## src/rtl/capture_seq_pkg.sv

```systemverilog
//------------------------------------------------------------------------------
// Module   : capture_seq_pkg
// Brief    : Shared types and constants for the capture sequencer: sequencer
//            state encoding, default widths and the frame counter width.
// Revision : 1.0 - initial release
//------------------------------------------------------------------------------
`default_nettype none

package capture_seq_pkg;

    localparam int DEF_NUM_CH    = 3;
    localparam int DEF_DATA_W    = 128;
    localparam int DEF_ADDR_W    = 29;
    localparam int DEF_SADDR_W   = 30;
    localparam int DEF_CNT_W     = 9;
    localparam int DEF_TIMEOUT_W = 24;

    localparam int FRAME_CNT_W   = 16;
    localparam int STATE_W       = 3;

    typedef enum logic [STATE_W-1:0] {
        ST_IDLE   = 3'd0,
        ST_SELECT = 3'd1,
        ST_ARM    = 3'd2,
        ST_WAIT   = 3'd3,
        ST_DONE   = 3'd4
    } state_e;

    // Width of a channel index; a single channel still needs one bit.
    function automatic int idx_w(input int n);
        return (n > 1) ? $clog2(n) : 1;
    endfunction

endpackage

`default_nettype wire

```

## src/rtl/capture_sequencer_if.sv

```systemverilog
//------------------------------------------------------------------------------
// Module   : capture_sequencer_if
// Brief    : MIG write-port bundle between the capture sequencer (master) and
//            the memory controller (slave).
// Revision : 1.0 - initial release
//------------------------------------------------------------------------------
`default_nettype none

interface capture_sequencer_if
    import capture_seq_pkg::*;
#(
    parameter int DATA_W = DEF_DATA_W,
    parameter int ADDR_W = DEF_ADDR_W,
    parameter int CNT_W  = DEF_CNT_W
) ();

    logic              mem_wr_req;
    logic [ADDR_W-1:0] mem_wr_addr;
    logic              mem_wr_ack;
    logic              mem_wdata_rd_en;
    logic [DATA_W-1:0] mem_wdf_data;
    logic [CNT_W-1:0]  fifo_rd_data_count;

    modport master (
        output mem_wr_req,
        output mem_wr_addr,
        output mem_wdf_data,
        output fifo_rd_data_count,
        input  mem_wr_ack,
        input  mem_wdata_rd_en
    );

    modport slave (
        input  mem_wr_req,
        input  mem_wr_addr,
        input  mem_wdf_data,
        input  fifo_rd_data_count,
        output mem_wr_ack,
        output mem_wdata_rd_en
    );

endinterface

`default_nettype wire

```

## src/rtl/capture_seq_prienc.sv

```systemverilog
//------------------------------------------------------------------------------
// Module   : capture_seq_prienc
// Brief    : Finds the lowest set request bit at or above a base index and
//            reports its index plus a found flag.
// Revision : 1.0 - initial release
//------------------------------------------------------------------------------
`default_nettype none

module capture_seq_prienc
    import capture_seq_pkg::*;
#(
    parameter int WIDTH = DEF_NUM_CH,
    parameter int IDX_W = 2
) (
    input  wire  [WIDTH-1:0] req_i,
    input  wire  [IDX_W-1:0] base_i,
    output logic [IDX_W-1:0] idx_o,
    output logic             found_o
);

    // Scan from the top down so the last hit written is the lowest qualifying bit.
    always_comb begin
        idx_o   = '0;
        found_o = 1'b0;
        for (int i = WIDTH - 1; i >= 0; i--) begin
            if (req_i[i] && (i >= int'(base_i))) begin
                idx_o   = IDX_W'(i);
                found_o = 1'b1;
            end
        end
    end

endmodule

`default_nettype wire

```

## src/rtl/capture_sequencer.sv

```systemverilog
//------------------------------------------------------------------------------
// Module   : capture_sequencer
// Brief    : N-channel capture sequencer and MIG write-path mux. One trigger
//            arms each enabled camera channel in ascending order, chaining
//            start addresses from each channel's saved end address.
// Options  : CAPTURE_SEQ_TIMEOUT_EN - adds timeout_limit input and a per-channel
//            WAIT watchdog that abandons a silent channel.
// Revision : 1.0 - initial release
//------------------------------------------------------------------------------
`default_nettype none

module capture_sequencer
    import capture_seq_pkg::*;
#(
    parameter int NUM_CH    = DEF_NUM_CH,
    parameter int DATA_W    = DEF_DATA_W,
    parameter int ADDR_W    = DEF_ADDR_W,
    parameter int SADDR_W   = DEF_SADDR_W,
    parameter int CNT_W     = DEF_CNT_W,
    parameter int TIMEOUT_W = DEF_TIMEOUT_W
) (
    input  wire                       mem_clk,
    input  wire                       mem_reset_n,
    input  wire                       trigger,
    input  wire  [SADDR_W-1:0]        start_addr,
    input  wire  [NUM_CH-1:0]         ch_enable,
    output logic                      busy,
    output logic                      frame_done,
    output logic                      trigger_dropped,
    output logic [FRAME_CNT_W-1:0]    frame_count,
    output logic [NUM_CH-1:0]         ch_trigger,
    output logic [SADDR_W-1:0]        ch_start_addr,
    input  wire  [NUM_CH*SADDR_W-1:0] ch_saved_addr,
    input  wire  [NUM_CH-1:0]         ch_frame_written,
    input  wire  [NUM_CH-1:0]         ch_wr_req,
    input  wire  [NUM_CH*ADDR_W-1:0]  ch_wr_addr,
    input  wire  [NUM_CH*DATA_W-1:0]  ch_wdf_data,
    input  wire  [NUM_CH*CNT_W-1:0]   ch_fifo_count,
    output logic [NUM_CH-1:0]         ch_wr_ack,
    output logic [NUM_CH-1:0]         ch_rd_en,
    capture_sequencer_if.master       mig,
`ifdef CAPTURE_SEQ_TIMEOUT_EN
    input  wire  [TIMEOUT_W-1:0]      timeout_limit,
`endif
    output logic                      timeout_err
);

    localparam int IDX_W = idx_w(NUM_CH);

    if ((NUM_CH < 1) || (NUM_CH > 8) || (TIMEOUT_W < 1)) begin : g_param_check
        $error("capture_sequencer: NUM_CH must be 1..8 and TIMEOUT_W >= 1");
    end

    state_e                   state_q, state_d;
    logic [NUM_CH-1:0]        en_q;
    logic [SADDR_W-1:0]       addr_q;
    logic [SADDR_W-1:0]       start_q;
    logic [IDX_W-1:0]         act_q;
    logic [IDX_W-1:0]         base_q;
    logic [FRAME_CNT_W-1:0]   frame_cnt_q;

    logic [IDX_W-1:0]         w_sel_idx;
    logic                     w_sel_found;
    logic                     w_written;
    logic                     w_timeout;

    logic [SADDR_W-1:0]       w_saved [NUM_CH];
    logic [ADDR_W-1:0]        w_addr  [NUM_CH];
    logic [DATA_W-1:0]        w_data  [NUM_CH];
    logic [CNT_W-1:0]         w_cnt   [NUM_CH];

    for (genvar g = 0; g < NUM_CH; g++) begin : g_unpack
        assign w_saved[g] = ch_saved_addr[g*SADDR_W +: SADDR_W];
        assign w_addr[g]  = ch_wr_addr[g*ADDR_W +: ADDR_W];
        assign w_data[g]  = ch_wdf_data[g*DATA_W +: DATA_W];
        assign w_cnt[g]   = ch_fifo_count[g*CNT_W +: CNT_W];
    end

    capture_seq_prienc #(
        .WIDTH (NUM_CH),
        .IDX_W (IDX_W)
    ) u_prienc (
        .req_i   (en_q),
        .base_i  (base_q),
        .idx_o   (w_sel_idx),
        .found_o (w_sel_found)
    );

    // Only the active channel's completion counts, and only while waiting on it.
    assign w_written = (state_q == ST_WAIT) && ch_frame_written[act_q];

`ifdef CAPTURE_SEQ_TIMEOUT_EN
    logic [TIMEOUT_W-1:0] to_cnt_q;
    logic                 to_err_q;

    // The count includes the current WAIT cycle, so the limit-th cycle expires.
    assign w_timeout = (state_q == ST_WAIT) && (timeout_limit != '0) &&
                       (TIMEOUT_W'(to_cnt_q + 1'b1) == timeout_limit);

    // Watchdog counter restarts for each channel; error is sticky until reset.
    always_ff @(posedge mem_clk or negedge mem_reset_n) begin
        if (!mem_reset_n) begin
            to_cnt_q <= '0;
            to_err_q <= 1'b0;
        end else begin
            if (state_q == ST_ARM) begin
                to_cnt_q <= '0;
            end else if (state_q == ST_WAIT) begin
                to_cnt_q <= to_cnt_q + 1'b1;
            end
            if (w_timeout && !w_written) begin
                to_err_q <= 1'b1;
            end
        end
    end

    assign timeout_err = to_err_q;
`else
    assign w_timeout   = 1'b0;
    assign timeout_err = 1'b0;
`endif

    // State register.
    always_ff @(posedge mem_clk or negedge mem_reset_n) begin
        if (!mem_reset_n) begin
            state_q <= ST_IDLE;
        end else begin
            state_q <= state_d;
        end
    end

    // Next-state logic.
    always_comb begin
        state_d = state_q;
        case (state_q)
            ST_IDLE:   if (trigger) state_d = ST_SELECT;
            ST_SELECT: state_d = w_sel_found ? ST_ARM : ST_DONE;
            ST_ARM:    state_d = ST_WAIT;
            ST_WAIT:   if (w_written || w_timeout) state_d = ST_SELECT;
            ST_DONE:   state_d = ST_IDLE;
            default:   state_d = ST_IDLE;
        endcase
    end

    // Sequence datapath: enable mask, address chain, active/search index, frame count.
    always_ff @(posedge mem_clk or negedge mem_reset_n) begin
        if (!mem_reset_n) begin
            en_q        <= '0;
            addr_q      <= '0;
            start_q     <= '0;
            act_q       <= '0;
            base_q      <= '0;
            frame_cnt_q <= '0;
        end else begin
            case (state_q)
                ST_IDLE: begin
                    if (trigger) begin
                        en_q   <= ch_enable;
                        addr_q <= start_addr;
                    end
                end
                ST_SELECT: begin
                    if (w_sel_found) begin
                        act_q   <= w_sel_idx;
                        base_q  <= w_sel_idx;
                        start_q <= addr_q;
                    end
                end
                ST_WAIT: begin
                    if (w_written) begin
                        addr_q      <= w_saved[act_q];
                        en_q[act_q] <= 1'b0;
                    end else if (w_timeout) begin
                        en_q[act_q] <= 1'b0;
                    end
                end
                ST_DONE: begin
                    frame_cnt_q <= frame_cnt_q + 1'b1;
                    base_q      <= '0;
                end
                default: ;
            endcase
        end
    end

    // Moore outputs from the state, plus the dropped-trigger indication.
    always_comb begin
        busy            = (state_q != ST_IDLE);
        frame_done      = (state_q == ST_DONE);
        trigger_dropped = trigger && (state_q != ST_IDLE);
        ch_trigger      = '0;
        if (state_q == ST_ARM) begin
            ch_trigger[act_q] = 1'b1;
        end
    end

    assign frame_count   = frame_cnt_q;
    assign ch_start_addr = start_q;

    // Write-path mux follows the registered active index in every state.
    assign mig.mem_wr_req         = ch_wr_req[act_q];
    assign mig.mem_wr_addr        = w_addr[act_q];
    assign mig.mem_wdf_data       = w_data[act_q];
    assign mig.fifo_rd_data_count = w_cnt[act_q];

    // Return-path demux: ack and read-enable reach the active channel only.
    always_comb begin
        ch_wr_ack = '0;
        ch_rd_en  = '0;
        ch_wr_ack[act_q] = mig.mem_wr_ack;
        ch_rd_en[act_q]  = mig.mem_wdata_rd_en;
    end

endmodule

`default_nettype wire
```

## src/flat_wrapper.sv

```systemverilog
// flat-port wrapper written by rule: the top's interface ports become plain ports
module capture_sequencer_flat import capture_seq_pkg::*;
#(
    parameter int NUM_CH    = DEF_NUM_CH,
    parameter int DATA_W    = DEF_DATA_W,
    parameter int ADDR_W    = DEF_ADDR_W,
    parameter int SADDR_W   = DEF_SADDR_W,
    parameter int CNT_W     = DEF_CNT_W,
    parameter int TIMEOUT_W = DEF_TIMEOUT_W
)
  (mem_clk, mem_reset_n, trigger, start_addr, ch_enable, busy, frame_done, trigger_dropped, frame_count, ch_trigger, ch_start_addr, ch_saved_addr, ch_frame_written, ch_wr_req, ch_wr_addr, ch_wdf_data, ch_fifo_count, ch_wr_ack, ch_rd_en, timeout_err, mig_mem_wr_req, mig_mem_wr_addr, mig_mem_wdf_data, mig_fifo_rd_data_count, mig_mem_wr_ack, mig_mem_wdata_rd_en);
  capture_sequencer_if #(.DATA_W(DATA_W), .ADDR_W(ADDR_W), .CNT_W(CNT_W)) mig_i ();
  input  wire mem_clk;
  input  wire mem_reset_n;
  input  wire trigger;
  input  wire  [SADDR_W-1:0] start_addr;
  input  wire  [NUM_CH-1:0] ch_enable;
  output logic busy;
  output logic frame_done;
  output logic trigger_dropped;
  output logic [FRAME_CNT_W-1:0] frame_count;
  output logic [NUM_CH-1:0] ch_trigger;
  output logic [SADDR_W-1:0] ch_start_addr;
  input  wire  [NUM_CH*SADDR_W-1:0] ch_saved_addr;
  input  wire  [NUM_CH-1:0] ch_frame_written;
  input  wire  [NUM_CH-1:0] ch_wr_req;
  input  wire  [NUM_CH*ADDR_W-1:0] ch_wr_addr;
  input  wire  [NUM_CH*DATA_W-1:0] ch_wdf_data;
  input  wire  [NUM_CH*CNT_W-1:0] ch_fifo_count;
  output logic [NUM_CH-1:0] ch_wr_ack;
  output logic [NUM_CH-1:0] ch_rd_en;
  output logic timeout_err;
  output wire logic [$bits(mig_i.mem_wr_req)-1:0] mig_mem_wr_req;
  output wire logic [$bits(mig_i.mem_wr_addr)-1:0] mig_mem_wr_addr;
  output wire logic [$bits(mig_i.mem_wdf_data)-1:0] mig_mem_wdf_data;
  output wire logic [$bits(mig_i.fifo_rd_data_count)-1:0] mig_fifo_rd_data_count;
  input wire logic [$bits(mig_i.mem_wr_ack)-1:0] mig_mem_wr_ack;
  input wire logic [$bits(mig_i.mem_wdata_rd_en)-1:0] mig_mem_wdata_rd_en;
  assign mig_mem_wr_req = mig_i.mem_wr_req;
  assign mig_mem_wr_addr = mig_i.mem_wr_addr;
  assign mig_mem_wdf_data = mig_i.mem_wdf_data;
  assign mig_fifo_rd_data_count = mig_i.fifo_rd_data_count;
  assign mig_i.mem_wr_ack = mig_mem_wr_ack;
  assign mig_i.mem_wdata_rd_en = mig_mem_wdata_rd_en;
  capture_sequencer #(.NUM_CH(NUM_CH), .DATA_W(DATA_W), .ADDR_W(ADDR_W), .SADDR_W(SADDR_W), .CNT_W(CNT_W), .TIMEOUT_W(TIMEOUT_W)) u_core (.mem_clk(mem_clk), .mem_reset_n(mem_reset_n), .trigger(trigger), .start_addr(start_addr), .ch_enable(ch_enable), .busy(busy), .frame_done(frame_done), .trigger_dropped(trigger_dropped), .frame_count(frame_count), .ch_trigger(ch_trigger), .ch_start_addr(ch_start_addr), .ch_saved_addr(ch_saved_addr), .ch_frame_written(ch_frame_written), .ch_wr_req(ch_wr_req), .ch_wr_addr(ch_wr_addr), .ch_wdf_data(ch_wdf_data), .ch_fifo_count(ch_fifo_count), .ch_wr_ack(ch_wr_ack), .ch_rd_en(ch_rd_en), .mig(mig_i), .timeout_err(timeout_err));
endmodule
```

## config.mk

```make
export PLATFORM = asap7
export DESIGN_NAME = capture_sequencer_flat
export DESIGN_NICKNAME = d
export VERILOG_FILES = /design/src/rtl/capture_seq_pkg.sv /design/src/rtl/capture_sequencer_if.sv /design/src/rtl/capture_seq_prienc.sv /design/src/rtl/capture_sequencer.sv /design/src/flat_wrapper.sv
export SDC_FILE = /design/constraint.sdc
export NUM_CORES = 1
export LEC_CHECK = 0
export ABC_AREA = 1
export BUFFER_PORTS_ARGS = -buffer_cell BUFx2_ASAP7_75t_R
export CELL_PAD_IN_SITES_DETAIL_PLACEMENT = 0
export CELL_PAD_IN_SITES_GLOBAL_PLACEMENT = 2
export CORE_MARGIN = 3
export CORE_UTILIZATION = 22
export CORNER = BC
export CTS_BUF_LIST = BUFx4_ASAP7_75t_R
export CTS_CLUSTER_DIAMETER = 15
export DETAILED_ROUTE_END_ITERATION = 6
export GPL_TIMING_DRIVEN = 0
export PLACE_DENSITY = 0.89
export SETUP_SLACK_MARGIN = 40.0
export SYNTH_ARGS = -nofsm -noshare
export SYNTH_HDL_FRONTEND = slang
export SYNTH_SLANG_ARGS = --single-unit
```

## constraint.sdc

```tcl
# times in ps, capacitances in fF
create_clock -name mem_clk -period 255 [get_ports mem_clk]
set_input_delay 12.75 -clock mem_clk [delete_from_list [all_inputs] [get_ports mem_clk]]
set_output_delay 12.75 -clock mem_clk [all_outputs]
set_load 5 [all_outputs]
```

# Word level (Yosys, flattened, before mapping)
# Index checks and enable logic that the tools add are counted.
dict set report totals {
  reg_bits 86
  in_bits 632
  output_inout_bits 226
}
dict set report classes {
  n_addsub 1
  n_lt_le_gt_ge 6
  eq_ne 7
  mux 37
  n_bitwise 5
  n_reduce_logical 14
}
# cell n
set op_table {}
lappend op_table {{128-bit binary-select mux with 2-bit select} 1}
lappend op_table {{128-bit 2-to-1 mux} 2}
lappend op_table {{30-bit 2-to-1 mux} 4}
lappend op_table {{30-bit binary-select mux with 2-bit select} 1}
lappend op_table {{30-bit case mux with 2 select lines} 1}
lappend op_table {{29-bit binary-select mux with 2-bit select} 1}
lappend op_table {{29-bit 2-to-1 mux} 2}
lappend op_table {{9-bit binary-select mux with 2-bit select} 1}
lappend op_table {{3-bit 2-to-1 mux} 6}
lappend op_table {{9-bit 2-to-1 mux} 2}
lappend op_table {{16-bit by 1-bit adder with 16-bit output, second input constant} 1}
lappend op_table {{3-bit case mux with 4 select lines} 1}
lappend op_table {{3-bit bitwise AND} 3}
lappend op_table {{2-bit 2-to-1 mux} 4}
lappend op_table {{3-bit by 2-bit equality test with 1-bit output, second input constant} 2}
lappend op_table {{1-bit logical AND} 6}
lappend op_table {{1-bit 2-to-1 mux} 6}
lappend op_table {{3-bit case mux with 2 select lines} 1}
lappend op_table {{2-bit AND reduction} 3}
lappend op_table {{1-bit binary-select mux with 2-bit select} 2}
lappend op_table {{1-bit by 2-bit greater-or-equal comparator with 1-bit output, first input constant} 2}
lappend op_table {{2-bit by 1-bit != test with 1-bit output, second input constant} 2}
lappend op_table {{2-bit case mux with 2 select lines} 1}
lappend op_table {{2-bit nonzero test} 2}
lappend op_table {{other kinds (13)} 13}

# Logic depth before layout (Yosys ltp)
# Gate-level depths: netlist (run 1).
dict set report depth {
  word_depth 8
  ltp_mapped 9
  ltp_nobuf 7
}

# Modules after synthesis
# Synthesis (run 1) repeated with hierarchy kept, for this count alone.
dict set report unflattened {
  hier_cells 1021
  hier_area_um2 125.796
}
# module n_inst cells_each area_per_inst_um2 seq_area_each_um2
set modules_own_cells {}
lappend modules_own_cells {capture_sequencer 1 1011 124.834 32.601}
lappend modules_own_cells {capture_seq_prienc 1 10 0.962 0.000}

# Worst setup path before layout (run 1)
# No wires, ideal clock.
dict set report synth_timing {
  path_type {register to register}
  startpoint {register u_core.state_q[2]}
  endpoint {register u_core.addr_q[0]}
  setup_ps 15.0
  arrival_time_ps 182.5
  required_ps 240.0
  setup_slack_ps 57.5
  stages_incl_launch_ff 9
  path_buffers 1
  period_less_slack_ps 197.5
  cell_sequence {DFFASRHQNx1 INVx4 NOR3x2 NAND2x1 OAI21x1 INVx4 NAND2x2 BUFx12f OAI21x1}
}
dict set report synth_between {
  elab_chain_len 4
  word_cells_on_any_way 8
  classes_between {eq/ne (3); mux (1); reduce/logical (4)}
}
# item line_no
set synth_lines {}
lappend synth_lines {{from (decl)} capture_sequencer.sv:54} ;# state_e state_q, state_d;
lappend synth_lines {{from (signal assigned)} capture_sequencer.sv:128} ;# state_q <= state_d;
lappend synth_lines {{3-bit by 2-bit equality test with 1-bit output} {capture_sequencer.sv:90, capture_sequencer.sv:155}}
lappend synth_lines {{1-bit logical AND} capture_sequencer.sv:90} ;# assign w_written = (state_q == ST_WAIT) && ch_frame_written[act_q];
lappend synth_lines {{2-bit by 1-bit != test with 1-bit output (no line)} --}
lappend synth_lines {{3-bit AND reduction (no line)} --}
lappend synth_lines {{to (signal assigned)} capture_sequencer.sv:159} ;# addr_q <= start_addr;
lappend synth_lines {{to (signal assigned)} capture_sequencer.sv:171} ;# addr_q <= w_saved[act_q];
lappend synth_lines {{to (decl)} capture_sequencer.sv:56} ;# logic [SADDR_W-1:0] addr_q;
# Parallel ways exist; a longest one is shown, timed or not.
# A chain may end at the register's enable or synchronous reset.

# Worst setup path after layout (run 1)
dict set report layout_timing {
  startpoint {register u_core.act_q[0]}
  endpoint {output mig_mem_wdf_data[96]}
}
dict set report layout_between {
  elab_chain_len 4
}
# item line_no
set layout_lines {}
lappend layout_lines {{from (decl)} capture_sequencer.sv:58} ;# logic [IDX_W-1:0] act_q;
lappend layout_lines {{from (signal assigned)} capture_sequencer.sv:164} ;# act_q <= w_sel_idx;
lappend layout_lines {{2-bit NOT with 3-bit output (not written as such)} capture_sequencer.sv:203} ;# assign mig.mem_wdf_data = w_data[act_q];
lappend layout_lines {{128-bit binary-select mux with 2-bit select} capture_sequencer.sv:203}
lappend layout_lines {{128-bit 2-to-1 mux (not written as such) (2 in a row)} capture_sequencer.sv:203}
lappend layout_lines {{to (decl)} flat_wrapper.sv:35} ;# output wire logic [$bits(mig_i.mem_wdf_data)-1:0] mig_mem_wdf_data;
# Every way passes these cells. The select of a mux whose other input is x is not followed.

==> flow_summary_export.csv, run 1 <==
group,metric,value,unit
final_layout,n_antenna_cell,0,
logic_synthesis,yosysWarnings,1,
cts,cts_tree,"built",
placement,place_congestion,0.688,
global_route,grt-ovfl-total,0,
final_layout,utilization,40.3,%
final_layout,nets,2804,
sta,fin_setup_tns,-14.3,ps
route,routed_via_density,7.55,
logic_synthesis,netlist_instances,1003,
flow_run,maxCapViolations,0,
min_path,whs_path_depth,5,
sta,fin_crit,258,ps
logic_synthesis,synthFlopType,"DFFASRHQNx1",
logic_synthesis,yosysTopAreaCellShare,25.6,%
logic_synthesis,synth_async_sr_flop_share,100,%
critical_path,rr_endpoint,"u_core.addr_q[27]$_DFFE_PN0P_",
logic_synthesis,synth-compound-area-share,39.3,%
logic_synthesis,synth_comb_area_leader,"compound AO/OA/AOI/OAI gates",
power,power_density,33600,mW/mm^2
cts,numCtsBuffers,9,
critical_path,rrSetupSlack,30,ps
final_layout,nFillCells,2979,
power,power,7.73,mW
logic_synthesis,synth_top_cells_by_count,"AND3x1, AO221x1, OAI21x1",
die,die_w,30.1,um
critical_path,critPathLaunchType,"flop",
cts,cts_max_path_buffers,2,
sta,fin_ws,-2.81,ps
critical_path,r2r-start,"u_core.act_q[0]$_DFFE_PN0P_",
sta,finClkSkew,4.17,ps
route,final_antenna_net_count,0,
cts,insertion_delay,50,ps
die,boundaryPins,858,
logic_synthesis,syn_avg_cell_area,0.127,sq um
final_layout,layout-drive-gt1-share,57.6,%
min_path,holdPathEnd,"u_core.addr_q[11]$_DFFE_PN0P_",
route,routed_wl,10.5,mm
route,drc,0,
cts,clk_pin_slew,21,ps
die,die-area,903,sq um
final_layout,regArea,32.6,sq um
critical_path,arrival,245,ps
final_layout,multi_input_area,81.8,sq um
placement,port_buffers,856,
critical_path,cp_max_fo,10,
global_route,first_global_vias,16228,
route,routedWlPerCell,4.45,um
global_route,grtUsageTotal,12.8,%
sta,hold_slack,2.51,ps
logic_synthesis,synthAdderAreaFrac,0,%
logic_synthesis,synth_seq_area_share,25.6,%
route,drtPass1Iterations,4,
power,ir_drop,9.15,mV
logic_synthesis,synth-xor-area-share,1.01,%
logic_synthesis,yosysMostFrequentCell,"AND3x1",
final_layout,finalNonFillerCells,2353,
logic_synthesis,synth_seq_cells,86,
final_layout,area_growth,80.5,%
die,rows,88,
sta,setup_violations,11,
critical_path,reg2reg_depth,12,
die,initial_utilization,22.3,%
power,power_leakage,131,nW
critical_path,required,242,ps
route,vias,17763,
die,die_h,30.1,um
sta,drv_slew,0,
placement,placedCellCount,2120,
sta,finalCritPeriodShare,101,%
critical_path,worstSetupEndpointType,"output port",
logic_synthesis,yosysTopAreaCell,"DFFASRHQNx1",
sta,rsz0062_at_grt,"yes",
critical_path,criticalPathCategory,"reg2out",
sta,fmax,3.88,GHz
run_status,outcome,"finished with violations",
sta,tightest_slew,57.1,ps
cts,cts.sinks,86,
route,drt_iter0_drc,578,
min_path,hp-class,"in2reg",
cts,cts_root_buffer,"BUFx4",
global_route,grt_pass1_wl,13.1,mm
sta,finalHoldViolCount,0,
logic_synthesis,synthSimpleGateAreaFrac,23.3,%
logic_synthesis,synth.area.top_cells,"DFFASRHQNx1, AO221x1, AND3x1, OAI21x1, BUFx2",
logic_synthesis,netlist_area,127,sq um
run_status,violations,"negative setup slack",
die,coreArea,571,sq um
placement,hpwl,8.97,mm
cts,htree_levels,3,
global_route,grt_max_degree,87,
sta,slew_headroom,82.2,%
min_path,min_from,"ch_saved_addr[71]",
logic_synthesis,ys_types,29,
[timing repair]
action | in CTS | in global routing
hold buffers | 149 | 6
hold endpoints to repair | 33 | 26
cloned | 9 | 13
setup buffers | 12 | 26
gates resized for setup | 289 | 148
pin swaps | 48 | 53
setup endpoints to repair | 236 | 239
[cell usage in the layout (no fill, tap or decap), drive strengths merged, types with 35 or more instances in the layout]
cell type,Yosys,final
AND3,172,172
AO21,63,63
AO221,167,167
BUF,115,1200
DFFASRHQN,86,86
INV,98,102
NAND3,38,38
NOR2,35,35
OAI21,126,126
TIEHI,1,86
[how the worst max path moves through the flow]
stage / start / endpoint / slack, ps / cells after the start
floorplan: u_core.state_q[2]$_DFFE_PN0P_ / u_core.addr_q[0]$_DFFE_PN0P_ / 58 / 8
global placement: u_core.act_q[0]$_DFFE_PN0P_ / mig_mem_wdf_data[58] / -17 / 7
detailed placement: u_core.act_q[0]$_DFFE_PN0P_ / mig_mem_wdf_data[58] / -19 / 7
CTS: u_core.act_q[0]$_DFFE_PN0P_ / mig_mem_wdf_data[58] / -4 / 7
global route: u_core.act_q[0]$_DFFE_PN0P_ / mig_mem_wdf_data[58] / -13 / 7
finish: u_core.act_q[0]$_DFFE_PN0P_ / mig_mem_wdf_data[96] / -3 / 7
[area by class of cell]
class                      count  area share [%]
inverter                      98            1.96
clock buffer                  12           0.533
timing repair buffer        1073            37.0
buffer                       115            6.69
multi-input combinational    702            35.6
tie                           87            1.66
clock inverter                 4           0.127
sequential                    86            14.2
tap                          176            2.23
[cells by family (layout without fill, tap and decap cells)]
| logic type | after synthesis | after routing |
|---|---|---|
| other | 2 | 87 |
| buffers and inverters | 213 | 1302 |
| xor gates and xnor gates | 8 | 8 |
| and+or+nand+nor | 295 | 295 |
| AOI/OAI and AO/OA | 399 | 399 |
| DFF | 86 | 86 |
[where the power goes]
| part | internal [mW] | switching, mW |
|---|---|---|
| Sequential | 0.764 | 0.120 |
| Clock | 0.119 | 0.180 |
| Combinational | 2.84 | 3.71 |
[routing by layer]
| metal | vias up | track usage, % | wire length [um] |
|---|---|---|---|
| M1 | 6031 | - | - |
| M2 | 9070 | 21.1 | 2840 |
| M3 | 1938 | 20.4 | 3860 |
| M4 | 702 | 11.5 | 2030 |
| M5 | 14 | 11.9 | 1720 |
| M6 | 8 | 0.0607 | 26 |
| M7 | - | 0 | 0 |
[worst max-delay path: stages (launching register included)]
cell and delay [ps]:
DFFASRHQNx1 47, BUFx6f 19, BUFx6f 13, NOR2x2 15
BUFx6f 22, BUFx12f 16, AO221x2 31, BUFx6f 18
[registers in the layout, indices dropped and copies added (netlist names)]
| name | cells |
|---|---|
| u_core.act_q | 2 |
| u_core.addr_q | 30 |
| u_core.base_q | 2 |
| u_core.ch_start_addr | 30 |
| u_core.en_q | 3 |
| u_core.frame_count | 16 |
| u_core.state_q | 3 |
[per-stage QoR]
| step | setup WS (ps) | cell area (sq um) |
|---|---|---|
| 2_1_floorplan | 57.5 | 131 |
| 3_3_place_gp | -16.9 | 199 |
| 3_5_place_dp | -18.7 | 199 |
| 4_1_cts | -4.23 | 220 |
| 5_1_grt | -12.7 | 230 |
| 6_report | -2.81 | 230 |
(Power assumes the default switching activity.)
==> run 2: changes to the inputs <==
--- a/config.mk
+++ b/config.mk
@@ -16,7 +16,7 @@
 export CTS_CLUSTER_DIAMETER = 15
 export DETAILED_ROUTE_END_ITERATION = 6
 export GPL_TIMING_DRIVEN = 0
-export PLACE_DENSITY = 0.89
+export PLACE_DENSITY_LB_ADDON = 0.3
 export SETUP_SLACK_MARGIN = 40.0
 export SYNTH_ARGS = -nofsm -noshare
 export SYNTH_HDL_FRONTEND = slang
==> run 2 against run 1 <==
Against the previous run:
- final cell count grew 0.59%
- critical path type unchanged
- critical endpoint is now mig_mem_wr_addr[0]
- largest power group unchanged
- setup slack gained 1.7 ps
- core utilization grew 0.97 points
- count of clock-buffer cells in the layout shrank 3
- the flow still finishes with violations (negative setup slack)
- largest cell class unchanged
- register-to-register slack lost 8 ps
- total power grew 5.4%
==> flow_summary_export.csv, run 2 (synthesis results as in run 1) <==
group,metric,value,unit
run_status,outcome,"finished with violations",
run_status,violations,"negative setup slack",
power,clkPwrFrac,3.7,%
route,drt_iter0_drc,555,
sta,setup_violations,2,
global_route,grtUsageTotal,14.7,%
critical_path,rr_endpoint,"u_core.addr_q[2]$_DFFE_PN0P_",
min_path,min_from,"ch_saved_addr[84]",
power,power_leakage,137,nW
sta,hold_slack,2.75,ps
placement,post-place-ws,12.4,ps
final_layout,finalNonFillerCells,2367,
route,vias,17910,
sta,slew_headroom,77.9,%
sta,fin_ws,-1.09,ps
die,die_h,30.1,um
route,drc,0,
sta,rsz0062_at_grt,"yes",
sta,tightest_slew,70.7,ps
final_layout,layout-drive-gt1-share,58.2,%
power,sw_frac_of_total,51.8,%
die,initial_utilization,22.3,%
route,routed_via_density,7.57,
final_layout,n_antenna_cell,0,
min_path,whs_path_depth,5,
final_layout,nets,2818,
flow_run,maxCapViolations,0,
power,power,8.15,mW
global_route,grt_max_degree,87,
power,ir_drop,8.71,mV
cts,insertion_delay,50,ps
sta,fin_setup_tns,-1.15,ps
final_layout,design_area,235,sq um
power,p_int,3.93,mW
sta,finalHoldViolCount,0,
sta,drv_slew,0,
critical_path,cp_max_fo,10,
critical_path,r2r-start,"u_core.act_q[0]$_DFFE_PN0P_",
global_route,first_global_vias,16087,
die,rows,88,
route,wl_m4,2.51,mm
cts,htree_levels,3,
critical_path,critPathLaunchType,"flop",
placement,placed_area,199,sq um
power,switchingPower,4.23,mW
cts,cts_max_path_buffers,2,
global_route,grt-ovfl-total,0,
power,power_density,34600,mW/mm^2
final_layout,mostFrequentLayoutCells,"BUFx2, BUFx3, AND3x1",
sta,fin_crit,256,ps
route,routedWlPerCell,5.00,um
final_layout,regArea,32.6,sq um
placement,place_congestion,0.752,
route,wl_m2,3.15,mm
min_path,holdPathEnd,"u_core.addr_q[24]$_DFFE_PN0P_",
power,p_comb_share,85.5,%
critical_path,reg2reg_depth,14,
critical_path,arrival,243,ps
route,drtPass1Iterations,5,
critical_path,cp-startpoint,"u_core.act_q[0]$_DFFE_PN0P_",
final_layout,nFillCells,3179,
cts,cts_tree,"built",
placement,hpwl,10.5,mm
die,boundaryPins,858,
cts,clk_pin_slew,22,ps
die,coreArea,571,sq um
die,die_w,30.1,um
placement,port_buffers,856,
cts,numCtsBuffers,9,
cts,cts.sinks,86,
die,die-area,903,sq um
route,final_antenna_net_count,0,
placement,placedCellCount,2120,
sta,finClkSkew,3.28,ps
sta,fmax,3.90,GHz
final_layout,utilization,41.2,%
min_path,hp-class,"in2reg",
critical_path,rrSetupSlack,23,ps
cts,cts_root_buffer,"BUFx4",
critical_path,required,242,ps
route,routed_wl,11.8,mm
power,power_frac_seq,10.8,%
final_layout,multi_input_area,82.3,sq um
critical_path,criticalPathCategory,"reg2out",
final_layout,area_growth,84.9,%
critical_path,worstSetupEndpointType,"output port",
global_route,grt_pass1_wl,14.6,mm
final_layout,final_common_cell,"BUFx2",
sta,finalCritPeriodShare,100,%
route,wl_m3,4.31,mm
-- run 2: changes by cell type in the layout (fill, tap and decap cells not counted), moves of 11 or more --
| cell | previous run | this run |
|---|---|---|
| BUFx6f | 64 | 90 |
| BUFx2 | 895 | 882 |
| BUFx12f | 29 | 40 |
| BUFx3 | 185 | 171 |
-- run 2: power groups by stage --
stage               logic, mW  clock network [mW]  registers [mW]
detailed placement       5.67                   0           0.897
floorplan                3.96                   0           0.881
CTS                      6.48               0.307           0.882
global route             7.17               0.324           0.891
global placement         5.66                   0           0.895
finish                   6.97               0.303           0.879
-- run 2: how the worst max path moves through the flow --
stage / depth (start not counted) / slack (ps) / to
2_1_floorplan: 8 / 58 / u_core.addr_q[0]$_DFFE_PN0P_
3_3_place_gp: 7 / 8 / mig_mem_wdf_data[88]
3_5_place_dp: 7 / 12 / mig_mem_wdf_data[88]
4_1_cts: 8 / 6 / mig_mem_wr_addr[15]
5_1_grt: 8 / -9 / mig_mem_wdf_data[89]
6_report: 8 / -1 / mig_mem_wr_addr[0]
-- run 2: layout make-up --
cell class / instances / area share (%)
tie: 87 / 1.62
timing repair buffer: 1087 / 37.3
sequential: 86 / 13.8
clock inverter: 7 / 0.254
clock buffer: 9 / 0.390
tap: 176 / 2.18
multi-input combinational: 702 / 35.0
inverter: 98 / 1.93
buffer: 115 / 7.48
-- run 2: timing repair --
action | in CTS | in global routing
setup buffers | 17 | 19
endpoints found under the hold margin | 34 | 28
pin swaps | 71 | 73
resized for setup | 407 | 128
hold buffers | 155 | 14
gates cloned | 14 | 10
endpoints found under the setup margin | 236 | 238
-- run 2: metal layers --
metal	GRT usage (%)	up-vias	share of wire (%)
M2	23.1	9235	27
M6	0.276	0	0.36
M5	12.7	20	15
M7	0	-	0
M1	-	6055	-
M4	15.5	657	21
M3	23.3	1943	36
-- run 2: critical path, stage by stage (launching register included) --
cell and delay [ps]:
DFFASRHQNx1 46, BUFx6f 19, INVx5 6, NOR2x2 15
BUFx6f 18, BUFx6f 13, BUFx3 18, AO221x1 30
BUFx3 21
==> run 3: changes to the inputs <==
--- a/config.mk
+++ b/config.mk
@@ -17,7 +17,9 @@
 export DETAILED_ROUTE_END_ITERATION = 6
 export GPL_TIMING_DRIVEN = 0
 export PLACE_DENSITY_LB_ADDON = 0.3
-export SETUP_SLACK_MARGIN = 40.0
+export SETUP_SLACK_MARGIN = 2.0
 export SYNTH_ARGS = -nofsm -noshare
 export SYNTH_HDL_FRONTEND = slang
+export SYNTH_HIERARCHICAL = 1
+export SYNTH_MINIMUM_KEEP_SIZE = 0
 export SYNTH_SLANG_ARGS = --single-unit
==> run 3 against run 2 <==
Against the previous run:
- the run now ends clean
- sequential power up 0.6%
- combinational power fell by 13%
- die area fell by 0.96%
- non-clock buffer count fell by 32
- clock power decreased by 2%
- synthesized area shrank 1.2%
- hold slack better by 0.35 ps
- setup slack better by 6.7 ps
- synthesized cell count up 1.8%
==> flow_summary_export.csv, run 3 <==
group,metric,value,unit
critical_path,required,242,ps
critical_path,crit_buf_inv,5,
global_route,grt_util_m4,14.9,%
critical_path,slowest_stage,"DFFASRHQNx1",
placement,placedCellCount,2136,
sta,drv_slew,0,
critical_path,path_cells,"BUFx6f -> BUFx6f -> NOR2x2 -> BUFx6f -> BUFx6f -> AO221x2 -> BUFx6f",
final_layout,layout-drive-gt1-share,56.2,%
placement,port_buffers,856,
logic_synthesis,synth_async_sr_flop_share,100,%
final_layout,design_area,219,sq um
sta,fmax,4.01,GHz
critical_path,slowest_delay,44,ps
placement,placed_area,197,sq um
final_layout,multi_input_area,79.9,sq um
global_route,first_global_vias,16435,
die,die-area,895,sq um
die,boundaryPins,858,
die,coreArea,561,sq um
sta,setup_violations,0,
global_route,grtUsageTotal,13.4,%
final_layout,regArea,32.6,sq um
critical_path,critPathLaunchType,"flop",
route,drtPass1Iterations,4,
sta,fin_setup_tns,0,ps
die,die_h,29.9,um
logic_synthesis,ys_types,29,
logic_synthesis,yosysMostFrequentCell,"AND3x1",
final_layout,n_antenna_cell,0,
sta,finalCritPeriodShare,97.8,%
logic_synthesis,yosysTopAreaCell,"DFFASRHQNx1",
cts,cts_max_path_buffers,2,
final_layout,finalNonFillerCells,2353,
logic_synthesis,netlist_area,126,sq um
final_layout,nFillCells,3153,
route,final_antenna_net_count,0,
route,vias,16988,
route,routedWlPerCell,4.48,um
sta,fin_crit,249,ps
final_layout,utilization,39.1,%
sta,rsz0062_at_grt,"yes",
critical_path,arrival,237,ps
cts,htree_levels,3,
final_layout,area_growth,74.3,%
cts,insertion_delay,51,ps
global_route,grt_pass1_wl,13.4,mm
logic_synthesis,synth_seq_area_share,25.9,%
logic_synthesis,synth.area.top_cells,"DFFASRHQNx1, AO221x1, AND3x1, OAI21x1, AO21x1",
sta,slew_headroom,77.6,%
run_status,outcome,"finished, final reports clean",
sta,fin_ws,5.60,ps
route,routed_wl,10.6,mm
cts,cts_root_buffer,"BUFx4",
flow_run,maxCapViolations,0,
die,die_w,29.9,um
placement,place_congestion,0.672,
logic_synthesis,yosysWarnings,34,
route,drt_iter0_drc,513,
power,power_density,32900,mW/mm^2
final_layout,final_common_cell,"BUFx2",
power,power_leakage,118,nW
sta,finClkSkew,3.68,ps
global_route,top_usage_layer,"M2",
route,routed_via_density,7.22,
global_route,use_m2,19.9,%
critical_path,cp_max_fo,10,
logic_synthesis,yosysTopAreaCellShare,25.9,%
sta,tightest_slew,71.8,ps
die,initial_utilization,22.4,%
cts,cts.sinks,86,
logic_synthesis,synthFlopType,"DFFASRHQNx1",
critical_path,cp_top_family,"buffers and inverters",
global_route,m3_usage,19.2,%
final_layout,mostFrequentLayoutCells,"BUFx2, AND3x1, AO221x1",
logic_synthesis,synth_top_cells_by_count,"AND3x1, AO221x1, BUFx2",
placement,hpwl,9.40,mm
logic_synthesis,syn_avg_cell_area,0.123,sq um
cts,cts_tree,"built",
global_route,grt-ovfl-total,0,
cts,clk_pin_slew,20,ps
die,rows,87,
logic_synthesis,synth_seq_cells,86,
critical_path,worstSetupEndpointType,"output port",
min_path,hp-class,"in2reg",
sta,finalHoldViolCount,0,
global_route,grt_max_degree,87,
final_layout,nets,2807,
critical_path,criticalPathCategory,"reg2out",
logic_synthesis,netlist_instances,1021,
power,ir_drop,10.1,mV
critical_path,critPathMostFrequentCell,"BUFx6f",
route,drc,0,
cts,numCtsBuffers,9,
placement,post-place-ws,6.09,ps
## run 3: final cells by class
cell class,instances,share of cell area [%]
plain buffers,111,5.41
clock buffers,10,0.465
clock inverters,5,0.193
inverters,101,2.10
multi-input cells,720,36.4
flip-flops and latches,86,14.9
well taps,174,2.31
tie cells,87,1.74
repair buffers,1059,36.5
## run 3: layer usage
metal | vias up | wire length, um
M1 | 6042 | -
M4 | 654 | 2240
M6 | 8 | 73
M3 | 1578 | 3540
M2 | 8682 | 2800
M7 | - | 5
M5 | 24 | 1900
## run 3: kinds of logic (layout without fill, tap and decap cells)
logic type | Yosys count | in the layout | share of synthesized area [%]
xor+xnor | 10 | 10 | 1.27
compound gates | 406 | 406 | 39.7
simple gates | 304 | 304 | 22.4
buf+inv | 213 | 1286 | 10.7
flops | 86 | 86 | 25.9
other cells | 2 | 87 | 0.0695
## run 3: repair_timing
item	in CTS	in global routing
pin swaps	3	13
resized for setup	106	127
setup buffers	3	7
endpoints found under the setup margin	171	190
hold endpoints to repair	35	21
hold buffers	180	6
gates cloned	0	5
## run 3: worst paths after layout
path | startpoint | endpoint | slack (ps) | cells after the start
worst min register to register | u_core/addr_q[22]$_DFFE_PN0P_ | u_core/addr_q[22]$_DFFE_PN0P_ | 48 | 3
worst min-delay path | ch_saved_addr[55] | u_core/addr_q[25]$_DFFE_PN0P_ | 3 | 5
worst max register to register | u_core/state_q[1]$_DFFE_PN0P_ | u_core/addr_q[14]$_DFFE_PN0P_ | 7 | 9
min in group asynchronous | mem_reset_n | u_core/ch_start_addr[27]$_DFFE_PN0P_ | 8 | 5
worst max-delay path | u_core/act_q[1]$_DFFE_PN0P_ | mig_mem_wdf_data[76] | 6 | 7
max in group asynchronous | mem_reset_n | u_core/addr_q[9]$_DFFE_PN0P_ | 195 | 6
## run 3: power breakdown
group,switching (mW),internal [mW],total (mW)
Combinational,3.52,2.51,6.03
Clock,0.191,0.106,0.297
Sequential,0.115,0.768,0.884
Total,3.82,3.38,7.21
## run 3: tightest hold or removal path, stage by stage
cell,delay [ps]
BUFx2,10
AO22x1,14
BUFx2,13
OAI21x1,10
OAI21x1,6
## run 3: per-stage QoR
stage	hold slack [ps]	power, mW
6_report	3.10	7.21
5_1_grt	0.336	7.49
4_1_cts	0.000278	7.05
3_5_place_dp	38.8	6.42
3_3_place_gp	38.5	6.40
2_1_floorplan	-4.15	4.76
